--- src/rtl/ws2811_frame_controller.sv ---
// WS2811 frame sequencer: fetches PIXEL_COUNT 24-bit words and serialises them as NRZ pulses, then latches.
// Optional continuous-repeat mode is enabled by defining WS2811_REPEAT_EN.
module ws2811_frame_controller #(
   parameter int unsigned T0H_CYCLES   = 13,
   parameter int unsigned T1H_CYCLES   = 30,
   parameter int unsigned BIT_CYCLES   = 63,
   parameter int unsigned RESET_CYCLES = 2750,
   parameter int unsigned PIXEL_COUNT  = 8,
   localparam int unsigned AW = (PIXEL_COUNT > 1) ? $clog2(PIXEL_COUNT) : 1
) (
   input  logic          clkIN,
   input  logic          nResetIN,
   input  logic          startIN,
   output logic          pixelReqOUT,
   output logic [AW-1:0] pixelAddrOUT,
   input  logic [23:0]   pixelDataIN,
   input  logic          pixelValidIN,
   output logic          doutOUT,
   output logic          busyOUT,
   output logic          doneOUT
);

   localparam int unsigned CW = $clog2(BIT_CYCLES);
   localparam int unsigned LW = (RESET_CYCLES > 1) ? $clog2(RESET_CYCLES) : 1;
   localparam logic [AW-1:0] LAST_ADDR = AW'(PIXEL_COUNT - 1);

   if (!(T0H_CYCLES > 0 && T0H_CYCLES < T1H_CYCLES && T1H_CYCLES < BIT_CYCLES &&
         RESET_CYCLES >= 1 && PIXEL_COUNT >= 1)) begin : g_param_check
      $error("ws2811_frame_controller: illegal timing parameters");
   end

   typedef enum logic [1:0] {
      ST_IDLE  = 2'd0,
      ST_FETCH = 2'd1,
      ST_SEND  = 2'd2,
      ST_LATCH = 2'd3
   } state_e;

   state_e        state_q, state_d;
   logic [23:0]   sreg_q, sreg_d;
   logic [4:0]    bit_idx_q, bit_idx_d;
   logic [CW-1:0] cnt_q, cnt_d;
   logic [LW-1:0] latch_q, latch_d;
   logic [AW-1:0] addr_q, addr_d;
   logic          req_q, req_d;
   logic          dout_q, dout_d;
   logic          busy_q, busy_d;
   logic          done_q, done_d;

   logic          bit_end_s, last_bit_s, last_pix_s, latch_end_s;
   logic [CW-1:0] cnt_inc_s, th_s;

   assign bit_end_s   = (cnt_q == CW'(BIT_CYCLES - 1));
   assign last_bit_s  = (bit_idx_q == 5'd23);
   assign last_pix_s  = (addr_q == LAST_ADDR);
   assign latch_end_s = (latch_q == LW'(RESET_CYCLES - 1));
   assign cnt_inc_s   = cnt_q + CW'(1);
   assign th_s        = sreg_q[23] ? CW'(T1H_CYCLES) : CW'(T0H_CYCLES);

   always_ff @(posedge clkIN or negedge nResetIN) begin
      if (!nResetIN) begin
         state_q <= ST_IDLE;
      end else begin
         state_q <= state_d;
      end
   end

   always_ff @(posedge clkIN or negedge nResetIN) begin
      if (!nResetIN) begin
         sreg_q    <= 24'd0;
         bit_idx_q <= 5'd0;
         cnt_q     <= '0;
         latch_q   <= '0;
         addr_q    <= '0;
         req_q     <= 1'b0;
         dout_q    <= 1'b0;
         busy_q    <= 1'b0;
         done_q    <= 1'b0;
      end else begin
         sreg_q    <= sreg_d;
         bit_idx_q <= bit_idx_d;
         cnt_q     <= cnt_d;
         latch_q   <= latch_d;
         addr_q    <= addr_d;
         req_q     <= req_d;
         dout_q    <= dout_d;
         busy_q    <= busy_d;
         done_q    <= done_d;
      end
   end

   always_comb begin
      state_d = state_q;
      case (state_q)
         ST_IDLE: begin
            if (startIN) state_d = ST_FETCH;
            else         state_d = ST_IDLE;
         end
         ST_FETCH: begin
            if (pixelValidIN) state_d = ST_SEND;
            else              state_d = ST_FETCH;
         end
         ST_SEND: begin
            if (bit_end_s && last_bit_s) state_d = last_pix_s ? ST_LATCH : ST_FETCH;
            else                         state_d = ST_SEND;
         end
         ST_LATCH: begin
            if (latch_end_s) begin
`ifdef WS2811_REPEAT_EN
               state_d = startIN ? ST_FETCH : ST_IDLE;
`else
               state_d = ST_IDLE;
`endif
            end else begin
               state_d = ST_LATCH;
            end
         end
         default: state_d = ST_IDLE;
      endcase
   end

   always_comb begin
      sreg_d    = sreg_q;
      bit_idx_d = bit_idx_q;
      cnt_d     = cnt_q;
      latch_d   = latch_q;
      addr_d    = addr_q;
      req_d     = req_q;
      dout_d    = dout_q;
      busy_d    = busy_q;
      done_d    = 1'b0;
      case (state_q)
         ST_IDLE: begin
            if (startIN) begin
               req_d  = 1'b1;
               addr_d = '0;
               busy_d = 1'b1;
            end else begin
               dout_d = 1'b0;
            end
         end
         ST_FETCH: begin
            if (pixelValidIN) begin
               sreg_d    = pixelDataIN;
               req_d     = 1'b0;
               bit_idx_d = 5'd0;
               cnt_d     = '0;
               dout_d    = 1'b1;
            end else begin
               dout_d = 1'b0;
            end
         end
         ST_SEND: begin
            // dout for the next cycle is decided by the count that cycle will hold
            if (bit_end_s) begin
               cnt_d = '0;
               if (!last_bit_s) begin
                  sreg_d    = sreg_q << 1;
                  bit_idx_d = bit_idx_q + 5'd1;
                  dout_d    = 1'b1;
               end else if (!last_pix_s) begin
                  addr_d = addr_q + AW'(1);
                  req_d  = 1'b1;
                  dout_d = 1'b0;
               end else begin
                  dout_d  = 1'b0;
                  latch_d = '0;
               end
            end else begin
               cnt_d  = cnt_inc_s;
               dout_d = (cnt_inc_s < th_s);
            end
         end
         ST_LATCH: begin
            dout_d = 1'b0;
            if (latch_end_s) begin
               done_d  = 1'b1;
               latch_d = '0;
`ifdef WS2811_REPEAT_EN
               if (startIN) begin
                  addr_d = '0;
                  req_d  = 1'b1;
               end else begin
                  busy_d = 1'b0;
               end
`else
               busy_d = 1'b0;
`endif
            end else begin
               latch_d = latch_q + LW'(1);
            end
         end
         default: begin
            dout_d = 1'b0;
         end
      endcase
   end

   assign pixelReqOUT  = req_q;
   assign pixelAddrOUT = addr_q;
   assign doutOUT      = dout_q;
   assign busyOUT      = busy_q;
   assign doneOUT      = done_q;

endmodule
--- config.mk ---
export PLATFORM = ihp-sg13g2
export DESIGN_NAME = ws2811_frame_controller
export DESIGN_NICKNAME = d
export VERILOG_FILES = /design/src/rtl/ws2811_frame_controller.sv
export SDC_FILE = /design/constraint.sdc
export NUM_CORES = 1
export LEC_CHECK = 0
export BUFFER_PORTS_ARGS = -buffer_cell sg13g2_buf_2
export CORE_ASPECT_RATIO = 0.7
export CORE_MARGIN = 20
export CORE_UTILIZATION = 65
export CTS_BUF_LIST = sg13g2_buf_2 sg13g2_buf_4 sg13g2_buf_8
export CTS_CLUSTER_SIZE = 4
export DETAILED_ROUTE_END_ITERATION = 7
export MAX_ROUTING_LAYER = Metal4
export PLACE_DENSITY = 0.89
export SYNTH_ARGS = -nofsm -noshare
export SYNTH_HDL_FRONTEND = slang
export SYNTH_SLANG_ARGS = --single-unit
--- constraint.sdc ---
create_clock -name clkIN -period 1.8 [get_ports clkIN]
set_input_delay 0.36 -clock clkIN [delete_from_list [all_inputs] [get_ports clkIN]]
set_output_delay 0.36 -clock clkIN [all_outputs]
set_load 0.1 [all_outputs]
--- ihp-sg13g2_excerpts/config.mk ---
# Some lines of ihp-sg13g2/config.mk
# A value set with ?= is a default, which the design's own settings replace.
export DONT_USE_CELLS += \
sg13g2_lgcp_1 \
sg13g2_sighold \
sg13g2_slgcp_1 \
sg13g2_dfrbp_2
export MIN_ROUTING_LAYER    ?= Metal2
export MAX_ROUTING_LAYER    ?= Metal5
--- ihp-sg13g2_excerpts/tech.lef ---
# Some lines of ihp-sg13g2/lef/sg13g2_tech.lef
LAYER Metal1
  TYPE ROUTING ;
  DIRECTION HORIZONTAL ;
  PITCH 0.42 ;
  WIDTH 0.16 ;
END Metal1
LAYER Metal2
  TYPE ROUTING ;
  DIRECTION VERTICAL ;
  PITCH 0.48 ;
  WIDTH 0.20 ;
END Metal2
LAYER Metal3
  TYPE ROUTING ;
  DIRECTION HORIZONTAL ;
  PITCH 0.42 ;
  WIDTH 0.20 ;
END Metal3
LAYER Metal4
  TYPE ROUTING ;
  DIRECTION VERTICAL ;
  PITCH 0.48 ;
  WIDTH 0.20 ;
END Metal4
LAYER Metal5
  TYPE ROUTING ;
  DIRECTION HORIZONTAL ;
  PITCH 0.42 ;
  WIDTH 0.20 ;
END Metal5
# Some lines of ihp-sg13g2/lef/sg13g2_stdcell.lef
SITE CoreSite
  CLASS CORE ;
  SIZE 0.48 BY 3.78 ;
END CoreSite
--- ihp-sg13g2_excerpts/setRC.tcl ---
# Some lines of ihp-sg13g2/setRC.tcl
# Resistance in kohm and capacitance in pF, per um of wire. Final timing uses extracted values instead.
set_layer_rc -layer Metal2 -resistance 2.53519E-03 -capacitance 1.69121E-04
set_layer_rc -layer Metal3 -resistance 1.54329E-03 -capacitance 1.82832E-04
set_layer_rc -layer Metal4 -resistance 6.31424E-04 -capacitance 1.66454E-04
set_layer_rc -layer Metal5 -resistance 6.84051E-04 -capacitance 8.57431E-05
set_wire_rc -signal -resistance 2.07259E-03 -capacitance 1.73072E-04
set_wire_rc -clock -resistance 2.48603E-03 -capacitance 1.44812E-04
--- ihp-sg13g2_excerpts/cells.lib ---
/* Parts of the Liberty data used for synthesis and timing (excerpt, values as in the source). It
   holds, for a selection of cell families, the type with the most total area after synthesis of run
   1. Some cells of the worst setup path after synthesis of run 1 are included. Delay tables are
   given for some arcs of that path. Everything else is left out. */
/* ihp-sg13g2/lib/sg13g2_stdcell_typ_1p20V_25C.lib */
library (sg13g2_stdcell_typ_1p20V_25C) {
  delay_model : table_lookup;
  capacitive_load_unit (1,pf);
  leakage_power_unit : "1pW";
  time_unit : "1ns";
  voltage_unit : "1V";
  nom_temperature : 25;
  nom_voltage : 1.2;
  operating_conditions (sg13g2_stdcell_typ_1p20V_25C) {
    process : 1;
    temperature : 25;
    voltage : 1.2;
  }
  lu_table_template (TIMING_DELAY_7x7ds1) {
    variable_1 : input_net_transition;
    variable_2 : total_output_net_capacitance;
  }
  cell (sg13g2_buf_8) {
    area : 23.5872;
    cell_leakage_power : 692.69;
    pin (X) {
      direction : "output";
      function : "A";
    }
    pin (A) {
      direction : "input";
      capacitance : 0.00856578;
      rise_capacitance : 0.00870885;
      fall_capacitance : 0.00842272;
    }
  }
  cell (sg13g2_dfrbpq_1) {
    area : 48.9888;
    cell_leakage_power : 510.516;
    pin (Q) {
      direction : "output";
      function : "IQ";
      timing () {
        related_pin : "CLK";
        timing_sense : non_unate;
        timing_type : rising_edge;
        cell_rise (TIMING_DELAY_7x7ds1) {
          index_1 ("0.0186, 0.0966, 0.174, 0.3294, 0.6408, 1.263, 2.5074");
          index_2 ("0.001, 0.0234, 0.039, 0.0648, 0.108, 0.18, 0.3");
          values ( \
            "0.156312, 0.221556, 0.264872, 0.336742, 0.456284, 0.655461, 0.98727", \
            "0.193883, 0.259702, 0.303134, 0.374646, 0.494267, 0.693571, 1.02603", \
            "0.219552, 0.28525, 0.328671, 0.400172, 0.519756, 0.718981, 1.05283", \
            "0.258003, 0.323679, 0.367198, 0.438686, 0.558207, 0.75734, 1.0894", \
            "0.313349, 0.378983, 0.422406, 0.494019, 0.613563, 0.812697, 1.14462", \
            "0.389671, 0.455303, 0.498808, 0.570266, 0.689911, 0.889149, 1.22102", \
            "0.492522, 0.55849, 0.601935, 0.673454, 0.793027, 0.992345, 1.32417" \
          );
        }
      }
    }
    pin (CLK) {
      direction : "input";
      capacitance : 0.00276968;
      rise_capacitance : 0.00296935;
      fall_capacitance : 0.00253673;
    }
    pin (D) {
      direction : "input";
      capacitance : 0.00141962;
      rise_capacitance : 0.00140953;
      fall_capacitance : 0.00142972;
    }
    pin (RESET_B) {
      direction : "input";
      capacitance : 0.00508666;
      rise_capacitance : 0.00509659;
      fall_capacitance : 0.00507838;
    }
    ff (IQ,IQN) {
      clear : "RESET_B'";
      clocked_on : "CLK";
      next_state : "D";
    }
  }
  cell (sg13g2_mux2_1) {
    area : 18.144;
    cell_leakage_power : 246.339;
    pin (X) {
      direction : "output";
      function : "(!S*A0)+(S*A1)";
    }
    pin (A0) {
      direction : "input";
      capacitance : 0.00278055;
      rise_capacitance : 0.00282301;
      fall_capacitance : 0.00273808;
    }
    pin (A1) {
      direction : "input";
      capacitance : 0.00288461;
      rise_capacitance : 0.0029269;
      fall_capacitance : 0.00284232;
    }
    pin (S) {
      direction : "input";
      capacitance : 0.00505031;
      rise_capacitance : 0.00509659;
      fall_capacitance : 0.00500403;
    }
  }
  cell (sg13g2_nand2_1) {
    area : 7.2576;
    cell_leakage_power : 81.2456;
    pin (Y) {
      direction : "output";
      function : "!(A*B)";
    }
    pin (A) {
      direction : "input";
      capacitance : 0.00288593;
      rise_capacitance : 0.00292764;
      fall_capacitance : 0.00284422;
    }
    pin (B) {
      direction : "input";
      capacitance : 0.00297812;
      rise_capacitance : 0.00309603;
      fall_capacitance : 0.0028602;
    }
  }
  cell (sg13g2_nor3_1) {
    area : 9.072;
    pin (Y) {
      direction : "output";
      function : "!(A+B+C)";
      timing () {
        related_pin : "A";
        timing_sense : negative_unate;
        timing_type : combinational;
        cell_rise (TIMING_DELAY_7x7ds1) {
          index_1 ("0.0186, 0.0966, 0.174, 0.3294, 0.6408, 1.263, 2.5074");
          index_2 ("0.001, 0.0234, 0.039, 0.0648, 0.108, 0.18, 0.3");
          values ( \
            "0.0767666, 0.275602, 0.412142, 0.637529, 1.01487, 1.64369, 2.69153", \
            "0.10234, 0.302984, 0.439952, 0.666129, 1.04405, 1.67329, 2.72087", \
            "0.117871, 0.324683, 0.461865, 0.68812, 1.06613, 1.6956, 2.74491", \
            "0.138629, 0.36402, 0.503558, 0.730314, 1.10864, 1.73853, 2.78774", \
            "0.162883, 0.429912, 0.579687, 0.813857, 1.19485, 1.82446, 2.87327", \
            "0.189889, 0.530382, 0.701577, 0.958264, 1.3575, 1.99605, 3.04455", \
            "0.23146, 0.67351, 0.885641, 1.18532, 1.63072, 2.31122, 3.38852" \
          );
        }
      }
    }
    pin (A) {
      direction : "input";
      capacitance : 0.00301098;
      rise_capacitance : 0.00297013;
      fall_capacitance : 0.00305182;
    }
    pin (B) {
      direction : "input";
      capacitance : 0.00302226;
      rise_capacitance : 0.00301265;
      fall_capacitance : 0.00303188;
    }
    pin (C) {
      direction : "input";
      capacitance : 0.00289876;
      rise_capacitance : 0.00297618;
      fall_capacitance : 0.00282134;
    }
  }
  cell (sg13g2_o21ai_1) {
    area : 9.072;
    cell_leakage_power : 126.64;
    pin (Y) {
      direction : "output";
      function : "!((A1+A2)*B1)";
    }
    pin (A1) {
      direction : "input";
      capacitance : 0.00337155;
      rise_capacitance : 0.00346418;
      fall_capacitance : 0.00327892;
    }
    pin (A2) {
      direction : "input";
      capacitance : 0.0033406;
      rise_capacitance : 0.00352754;
      fall_capacitance : 0.00315366;
    }
    pin (B1) {
      direction : "input";
      capacitance : 0.00320963;
      rise_capacitance : 0.00329962;
      fall_capacitance : 0.00311964;
    }
  }
}
The excerpt's cells in the synthesized netlist of run 1 --
Cells by type:
- dfrbpq_1 | number 56, area 2743.4 um^2
- mux2_1 | number 47, area 852.8 um^2
- o21ai_1 | number 30, area 272.2 um^2
- nand2_1 | number 22, area 159.7 um^2
- buf_8 | number 5, area 117.9 um^2
- nor3_1 | number 6, area 54.4 um^2
- types not in the excerpt (25) | number 140, area 1373.3 um^2
- all cells | number 306, area 5573.7 um^2

Worst setup path after synthesis of run 1, arc by arc --
Ideal clock, no wire load.
Launch: path kind register -> register, launch clock arrival 0.0000 ns
Arcs:
- dfrbpq_1 | arc CLK -> Q, edge in and out rise -> rise, input transition 0.0000 ns, fanout 7, load 0.1181 pF, cell delay 0.4752 ns
- nand4_1 | arc B -> Y, edge in and out rise -> fall, input transition 0.4830 ns, fanout 1, load 0.0054 pF, cell delay 0.2095 ns
- nor4_2 | arc D -> Y, edge in and out fall -> rise, input transition 0.1546 ns, fanout 5, load 0.0179 pF, cell delay 0.2052 ns
- a21oi_2 | arc A2 -> Y, edge in and out rise -> fall, input transition 0.2199 ns, fanout 10, load 0.0282 pF, cell delay 0.1708 ns
- nor3_1 | arc A -> Y, edge in and out fall -> rise, input transition 0.1203 ns, fanout 1, load 0.0051 pF, cell delay 0.1441 ns
- mux2_1 | arc S -> X, edge in and out rise -> fall, input transition 0.1148 ns, fanout 1, load 0.0014 pF, cell delay 0.1783 ns
At the end point: arrival time 1.3831 ns, required time 1.6783 ns, slack 0.2952 ns

==> results of run 1 <==
## state kept, by name, summed over array words and instances, names as in the netlist
signal and count:
busyOUT 1, pixelReqOUT 1, pixelAddrOUT 3, latch_q 12, doneOUT 1, sreg_q 24
doutOUT 1, bit_idx_q 5, cnt_q 6, state_q 2
## worst max-delay path: cells and delay by family (launching register included)
family / cells / cell delay (ns)
simple gates: 2 / 0.50
compound gates: 1 / 0.28
buf+inv: 1 / 0.26
flops: 1 / 0.24
mux: 1 / 0.22
## placed cells by master, fill, tap and decap left out, types with 4 or more instances in the layout
cell type and instances:
buf_1 26, o21ai_1 30, nor2b_1 8, a21oi_1 11, mux2_1 47, or4_1 4
nor2_1 15, nor3_1 6, buf_2 36, nand2b_1 10, nor4_1 5, a22oi_1 4
nand2_1 22, dfrbpq_1 56, nand3_1 16, inv_1 11, a21o_1 8, and3_1 4
and2_1 11, nand4_1 9, buf_4 9
## synth_stat cells
cell      number
nand2_2        1
nand2b_1      10
buf_8          5
nor2b_1        8
mux2_1        47
or2_2          1
buf_1          6
inv_1         11
dfrbpq_1      56
a21oi_2        1
nand3b_1       1
o21ai_1       30
nand4_1        9
and2_1        11
nor4_2         2
a21oi_1       11
nand3_1       16
and3_1         4
nor2_2         1
buf_4          3
and4_1         3
or4_1          4
nor3_1         6
nor4_1         5
a21o_1         8
or2_1          3
nor2_1        15
nand2b_2       1
a22oi_1        4
a221oi_1       1
nand2_1       22
## through the flow
stage / instances / total power [mW] / utilization
after detailed placement: 354 / 1.71 / 0.742
after floorplan: 306 / 1.67 / -
final: 363 / 2.12 / 0.759
after global routing: 363 / 2.16 / 0.759
after CTS: 363 / 2.12 / 0.759
after global placement: 354 / 1.71 / 0.742
## kinds of logic after synthesis
group                  share of synthesized area
and+or+nand+nor                            0.209
DFF                                        0.492
AOI/OAI and AO/OA                         0.0980
muxes                                      0.153
buffers and inverters                     0.0475
## layout make-up
class / instances / share of cell area
Timing Repair Buffer: 62 / 0.0857
Inverter: 11 / 0.00995
Clock buffer: 9 / 0.0217
Sequential cell: 56 / 0.456
Multi-Input combinational cell: 225 / 0.427
## per-layer routing
metal | global-route usage | up-vias | wire [µm]
Metal4 | 0 | 0 | 322
Metal2 | 0.175 | 1100 | 4810
Metal1 | - | 1251 | -
Metal5 | - | - | 0
Metal3 | 0.132 | 69 | 4470
## how the worst max path moves through the flow
stage                                from          end  slack (ns)  cells after the start
final                          state_q[0]    sreg_q[1]        0.19                      5
after global routing           state_q[0]    sreg_q[1]        0.07                      5
after CTS                      state_q[0]    sreg_q[1]        0.18                      5
after detailed placement       state_q[0]    sreg_q[1]        0.22                      5
after global placement         state_q[0]    sreg_q[1]        0.32                      5
after floorplan           pixelAddrOUT[0]  latch_q[10]        0.30                      5
## power by group through the flow
stage / combinational [mW] / clock, mW / sequential [mW]
6_report: 0.0629 / 0.429 / 1.62
5_1_grt: 0.0685 / 0.474 / 1.62
3_3_place_gp: 0.0610 / 0 / 1.65
4_1_cts: 0.0633 / 0.436 / 1.62
2_1_floorplan: 0.0156 / 0 / 1.65
3_5_place_dp: 0.0631 / 0 / 1.65
==> run summary, run 1 <==
initial core utilization: 0.703
Reg area: 2740 µm²
Reg power frac: 0.767
status: finished, final reports clean
endpoints failing setup: 0
Vias: 2420
Power Internal: 1.84 mW
cell accounting for the most synthesized area: dfrbpq_1
post-synth cell types: 31
Syn Inst Count: 306
max-slew violation count: 0
Worst Hold Launch: pixelDataIN[0]
hold_ws: 0.294 ns
GR Util All Layers: 0.105
hold worst-path end: sreg_q[0]
DIE AREA: 17700 µm²
MaxCap Viol Count: 0
post-synth top area share: 0.492
CTS root buf: buf_4
r2r setup slk: 0.19 ns
top cells by area, synth: dfrbpq_1 49%, mux2_1 15%, o21ai_1 4.9%
Setup Buffers After CTS: 0
drt pass-1 iters: 4
clock latency on the worst-skew pair: 0.24 ns
Reg clk slew, reported paths: 0.05 ns
Avg Inst Size Synth: 18.2 µm²
post-synthesis sequential area ratio: 0.492
Fillers: 337
final non-filler cell area: 6010 µm²
critical path fanouts, max: 8
largest net degree at the start of global routing: 9
drt via density: 6.67
fmax: 0.619 GHz
DR WL/cell: 26.4 µm
DP HPWL: 7610 µm
Worst EP arrival: 1.73 ns
WS Path Type: reg2reg
Mapped Nets: 334
slowest CP cell: nor4_2
WP data required: 1.91 ns
post-route antenna net violation count: 0
CP max stage delay: 0.30 ns
first-pass GRT wire length: 15400 µm
Slew @ Worst Pin: 0.302 ns
Clk pwr share: 0.203
Area after DPL: 5880 µm²
leak pwr: 157 nW
IO buf count: 34
drt drc: 0
final estimated routing congestion in global placement: 0.586
n_diodes: 0
number of global-route vias before repair: 2507
Layout area overhead: 7.91%
H-tree Lvls: 3
hold_buf cts: 0
switching part of the total: 0.131
post-route setup slack: 0.185 ns
power density cells: 352 nW/µm²
CP startpoint kind: flop
synthesis-stage register bit count: 56
Num Clock Sinks: 56
CTS Buffer Depth: 2
number of CTS-inserted buffers: 9
Chip Height: 117 µm
crit path capture type: flop
final period utilization: 0.897
CTS tree: built
clock skew: 0.00629 ns
max-fanout violation count: 0
Place WS: 0.216 ns
reg2reg start: state_q[0]
I/O pin count: 35
post-CTS sizing: 0
Setup TNS: 0 ns
worst reg-to-reg path cell count: 5
n_taps: 0
row cnt: 19
relative max-transition margin: 0.880
aggregate global routing overflow: 0
fin nets: 393
share of layout cells above drive strength 1: 0.143
antenna violations before repair: 0
RSZ-0062 raised after global routing: false
yosys warns: 1
Combinational Power Share: 0.030
Floorplan Core Area: 7930 µm²
worst vdd rail ir drop: 0.00540 V
Worst Hold Class: in2reg
net switching power: 0.278 mW
1st-iter DRT viols: 144
Die X: 151 µm
final hold violations: 0
hold depth: 3
Tmin final: 1.61 ns
CP Cell Sequence: nand2b_2, nor4_2, a21o_1, buf_1, mux2_1
RR Endpoint: sreg_q[1]
post-synthesis cell area: 5570 µm²
area of the multi-input gates: 2570 µm²
total routed wirelength: 9600 µm
No activity file was read; power rests on OpenSTA's default activity.
==> run 2: changes to the inputs <==
--- a/config.mk
+++ b/config.mk
@@ -8,12 +8,13 @@
 export BUFFER_PORTS_ARGS = -buffer_cell sg13g2_buf_2
 export CORE_ASPECT_RATIO = 0.7
 export CORE_MARGIN = 20
-export CORE_UTILIZATION = 65
+export CORE_UTILIZATION = 54
 export CTS_BUF_LIST = sg13g2_buf_2 sg13g2_buf_4 sg13g2_buf_8
 export CTS_CLUSTER_SIZE = 4
 export DETAILED_ROUTE_END_ITERATION = 7
 export MAX_ROUTING_LAYER = Metal4
-export PLACE_DENSITY = 0.89
+export PLACE_DENSITY = 0.79
+export REMOVE_ABC_BUFFERS = 1
 export SYNTH_ARGS = -nofsm -noshare
 export SYNTH_HDL_FRONTEND = slang
 export SYNTH_SLANG_ARGS = --single-unit
==> constraint.sdc (replaced) <==
create_clock -name clkIN -period 1.3 [get_ports clkIN]
set_input_delay 0.26 -clock clkIN [delete_from_list [all_inputs] [get_ports clkIN]]
set_output_delay 0.26 -clock clkIN [all_outputs]
set_load 0.1 [all_outputs]
==> run summary, run 2 (same netlist as run 1, synthesis figures left out) <==
RR Endpoint: latch_q[3]
max-fanout violation count: 0
Reg clk slew, reported paths: 0.05 ns
clock skew: 0.00463 ns
post-route antenna net violation count: 0
Power Internal: 2.55 mW
Worst EP arrival: 1.33 ns
MaxCap Viol Count: 0
CTS root buf: buf_4
Reg power frac: 0.766
Vias: 2460
Place WS: 0.0525 ns
net switching power: 0.388 mW
drt drc: 0
aggregate global routing overflow: 0
fin nets: 416
final hold violations: 0
Non-Filler Instances: 386
commonest non-fill, non-tap cell in the layout: dfrbpq_1
Worst Hold Class: in2reg
GR Util All Layers: 0.0940
Chip Height: 125 µm
1st-iter DRT viols: 111
WS Path Type: reg2reg
Largest Register: sreg_q
Combinational Power Share: 0.030
Critical Path End: latch_q[3]
clock latency on the worst-skew pair: 0.24 ns
antenna violations before repair: 0
DR WL/cell: 25.2 µm
Detail Route Metal3 WL: 4590 µm
Setup TNS: 0 ns
reg2reg start: bit_idx_q[2]
Tmin final: 1.22 ns
CP startpoint kind: flop
drt via density: 6.37
total power: 2.93 mW
Slew @ Worst Pin: 0.235 ns
n_diodes: 0
max-slew violation count: 0
largest net degree at the start of global routing: 9
crit path capture type: flop
initial core utilization: 0.580
critical path fanouts, max: 6
hold_ws: 0.196 ns
switching part of the total: 0.132
Num Clock Sinks: 56
relative max-transition margin: 0.906
final estimated routing congestion in global placement: 0.591
n_taps: 0
top flop regs: sreg_q x24, latch_q x12, cnt_q x6
most frequent cells in the layout: 54 x dfrbpq_1, 47 x mux2_1, 43 x buf_2
Area after DPL: 6010 µm²
first-pass GRT wire length: 15700 µm
r2r setup slk: 0.08 ns
post-route setup slack: 0.0809 ns
worst reg-to-reg path cell count: 6
WP data required: 1.41 ns
IO buf count: 34
Floorplan Core Area: 9600 µm²
endpoints failing setup: 0
DP HPWL: 7730 µm
Die X: 161 µm
share of layout cells above drive strength 1: 0.168
final core occ: 0.648
I/O pin count: 35
Clk pwr share: 0.204
row cnt: 21
leak pwr: 247 nW
fmax: 0.820 GHz
worst vdd rail ir drop: 0.0120 V
drt pass-1 iters: 4
WL Metal2: 4920 µm
Layout area overhead: 11.7%
DIE AREA: 20200 µm²
total routed wirelength: 9720 µm
final period utilization: 0.938
hold_buf cts: 0
CTS Buffer Depth: 2
final non-filler cell area: 6220 µm²
CTS tree: built
number of global-route vias before repair: 2597
status: finished, final reports clean
power density cells: 471 nW/µm²
Metal4 wire len: 211 µm
number of CTS-inserted buffers: 9
DP Cell Count: 370
H-tree Lvls: 3
Critical path origin: bit_idx_q[2]
max reg flops: 24
[run 2: area by class of cell]
cell class	instances	area [µm²]
sequential	56	2750
fill	466	3380
clock buffer	9	131
multi-input combinational	225	2580
timing repair buffer	85	702
inverter	11	59.9
[run 2: power groups by stage]
stage	sequential, mW	clock (mW)	combinational (mW)
after floorplan	2.28	0	0.0216
after global placement	2.28	0	0.0873
after detailed placement	2.28	0	0.0905
after CTS	2.25	0.611	0.0908
after global routing	2.24	0.667	0.0981
final	2.25	0.597	0.0890
[run 2: how the worst min path moves through the flow]
stage,depth (start not counted),endpoint,startpoint
floorplan,2,sreg_q[23],sreg_q[23]
global placement,2,busyOUT,busyOUT
detailed placement,2,busyOUT,busyOUT
CTS,3,sreg_q[0],pixelDataIN[0]
global route,3,sreg_q[0],pixelDataIN[0]
finish,3,sreg_q[0],pixelDataIN[0]
[run 2: per-layer routing]
metal   vias up  GRT usage  part of all wire
Metal5        -          -                 0
Metal4        0   0.000678             0.022
Metal3       39      0.118              0.47
Metal2     1119      0.156              0.51
Metal1     1302          -                 -
[run 2: worst max-delay path: stages, from the launching register on]
cell and delay (ns):
dfrbpq_2 0.22, nand4_1 0.14, nor4_2 0.22, a21oi_2 0.14, buf_1 0.13, or4_1 0.22, o21ai_1 0.04
[run 2: timing repair]
item	4_1_cts	5_1_grt
setup buffers	0	7
resized for setup	0	9
hold endpoints to repair	0	0
endpoints found under the setup margin	0	38
==> run 3: changes to the inputs <==
--- a/config.mk
+++ b/config.mk
@@ -5,7 +5,7 @@
 export SDC_FILE = /design/constraint.sdc
 export NUM_CORES = 1
 export LEC_CHECK = 0
-export BUFFER_PORTS_ARGS = -buffer_cell sg13g2_buf_2
+export BUFFER_PORTS_ARGS = -buffer_cell sg13g2_buf_4
 export CORE_ASPECT_RATIO = 0.7
 export CORE_MARGIN = 20
 export CORE_UTILIZATION = 54
==> run summary, run 3 (same netlist as run 1, synthesis figures left out) <==
relative max-transition margin: 0.899
Floorplan Core Area: 9600 µm²
first-pass GRT wire length: 15200 µm
final period utilization: 0.950
leak pwr: 235 nW
final hold violations: 0
IO buf count: 34
final non-filler cell area: 6420 µm²
worst reg-to-reg path cell count: 7
total power: 2.96 mW
final estimated routing congestion in global placement: 0.588
RR Endpoint: cnt_q[4]
largest net degree at the start of global routing: 9
most used cell, CP: o21ai_1
r2r setup slk: 0.07 ns
Worst EP arrival: 1.35 ns
slowest CP cell: dfrbpq_1
drt pass-1 iters: 4
Largest Register: sreg_q
H-tree Lvls: 3
Num Clock Sinks: 56
antenna violations before repair: 0
fin nets: 416
DIE AREA: 20200 µm²
hold worst-path end: sreg_q[0]
commonest non-fill, non-tap cell in the layout: dfrbpq_1
n_taps: 0
endpoints failing setup: 0
row cnt: 21
MaxCap Viol Count: 0
Die X: 161 µm
initial core utilization: 0.580
CTS Buffer Depth: 2
top flop regs: sreg_q x24, latch_q x12, cnt_q x6
Reg clk slew, reported paths: 0.05 ns
CP Cell Sequence: nand4_1, nor2_2, buf_2, buf_1, nor3_1, o21ai_1, o21ai_1
reg2reg start: cnt_q[3]
WS Path Type: reg2reg
critical path fanouts, max: 6
area of the multi-input gates: 2580 µm²
Slew @ Worst Pin: 0.253 ns
max-slew violation count: 0
post-route antenna net violation count: 0
Reg area: 2740 µm²
max reg flops: 24
Tmin final: 1.23 ns
Place WS: 0.0274 ns
share of layout cells above drive strength 1: 0.181
DP HPWL: 7520 µm
Critical path origin: cnt_q[3]
clock skew: 0.00801 ns
Area after DPL: 6240 µm²
final core occ: 0.669
power density cells: 460 nW/µm²
worst vdd rail ir drop: 0.00624 V
Worst Hold Class: in2reg
1st-iter DRT viols: 79
DR WL/cell: 24.6 µm
Worst Hold Launch: pixelDataIN[0]
I/O pin count: 35
Fillers: 480
most frequent cells in the layout: 56 x dfrbpq_1, 47 x mux2_1, 45 x buf_4
number of CTS-inserted buffers: 9
status: finished, final reports clean
Chip Height: 125 µm
GR Util All Layers: 0.0906
aggregate global routing overflow: 0
drt drc: 0
CTS root buf: buf_4
CTS tree: built
CP startpoint kind: flop
CP max stage delay: 0.24 ns
number of global-route vias before repair: 2581
Layout area overhead: 15.2%
max-fanout violation count: 0
hold depth: 3
Vias: 2472
drt via density: 6.40
WP data required: 1.42 ns
post-route setup slack: 0.0653 ns
crit path capture type: flop
total routed wirelength: 9510 µm
clock latency on the worst-skew pair: 0.24 ns
n_diodes: 0
fmax: 0.810 GHz
[run 3: critical path, delay by kind of cell (launching register included)]
kind,cells,cell delay [ns]
AOI/OAI and AO/OA,2,0.18
buffers and inverters,2,0.27
and+or+nand+nor,3,0.44
DFF,1,0.24
[run 3: power breakdown]
| group | switching, mW | internal, mW | total [mW] |
|---|---|---|---|
| Combinational | 0.0446 | 0.0632 | 0.108 |
| Sequential | 0.000570 | 2.25 | 2.25 |
| Clock | 0.346 | 0.255 | 0.602 |
[run 3: worst max-delay path by stage]
stage | endpoint | slack, ns
floorplan | sreg_q[10] | -0.71
global placement | sreg_q[1] | 0.1
detailed placement | sreg_q[4] | 0.03
CTS | sreg_q[5] | 0.01
global route | cnt_q[2] | -0.04
finish | cnt_q[4] | 0.07
[run 3: cell type report]
class	count	area share
inverters	11	0.00932
flip-flops and latches	56	0.427
repair buffers	85	0.141
clock buffers	9	0.0203
multi-input cells	225	0.402
[run 3: timing repair]
action                                  in CTS  in global routing
hold buffers                                 0                  0
resized for setup                            0                 11
endpoints found under the setup margin       0                 39
setup buffers                                0                  2
[run 3: per-stage QoR]
stage / hold WS [ns] / setup TNS, ns / instances
floorplan: 0.280 / -23.42 / 292
global placement: 0.299 / 0 / 375
detailed placement: 0.302 / 0 / 375
CTS: 0.194 / 0 / 384
global route: 0.181 / -0.106 / 386
finish: 0.202 / 0 / 386
[run 3: metal layers]
layer	track usage	wire, µm	vias to the layer above
Metal2	0.138	4480	1125
Metal3	0.123	4780	50
Metal1	-	-	1297
Metal5	-	0	-
Metal4	0	257	0
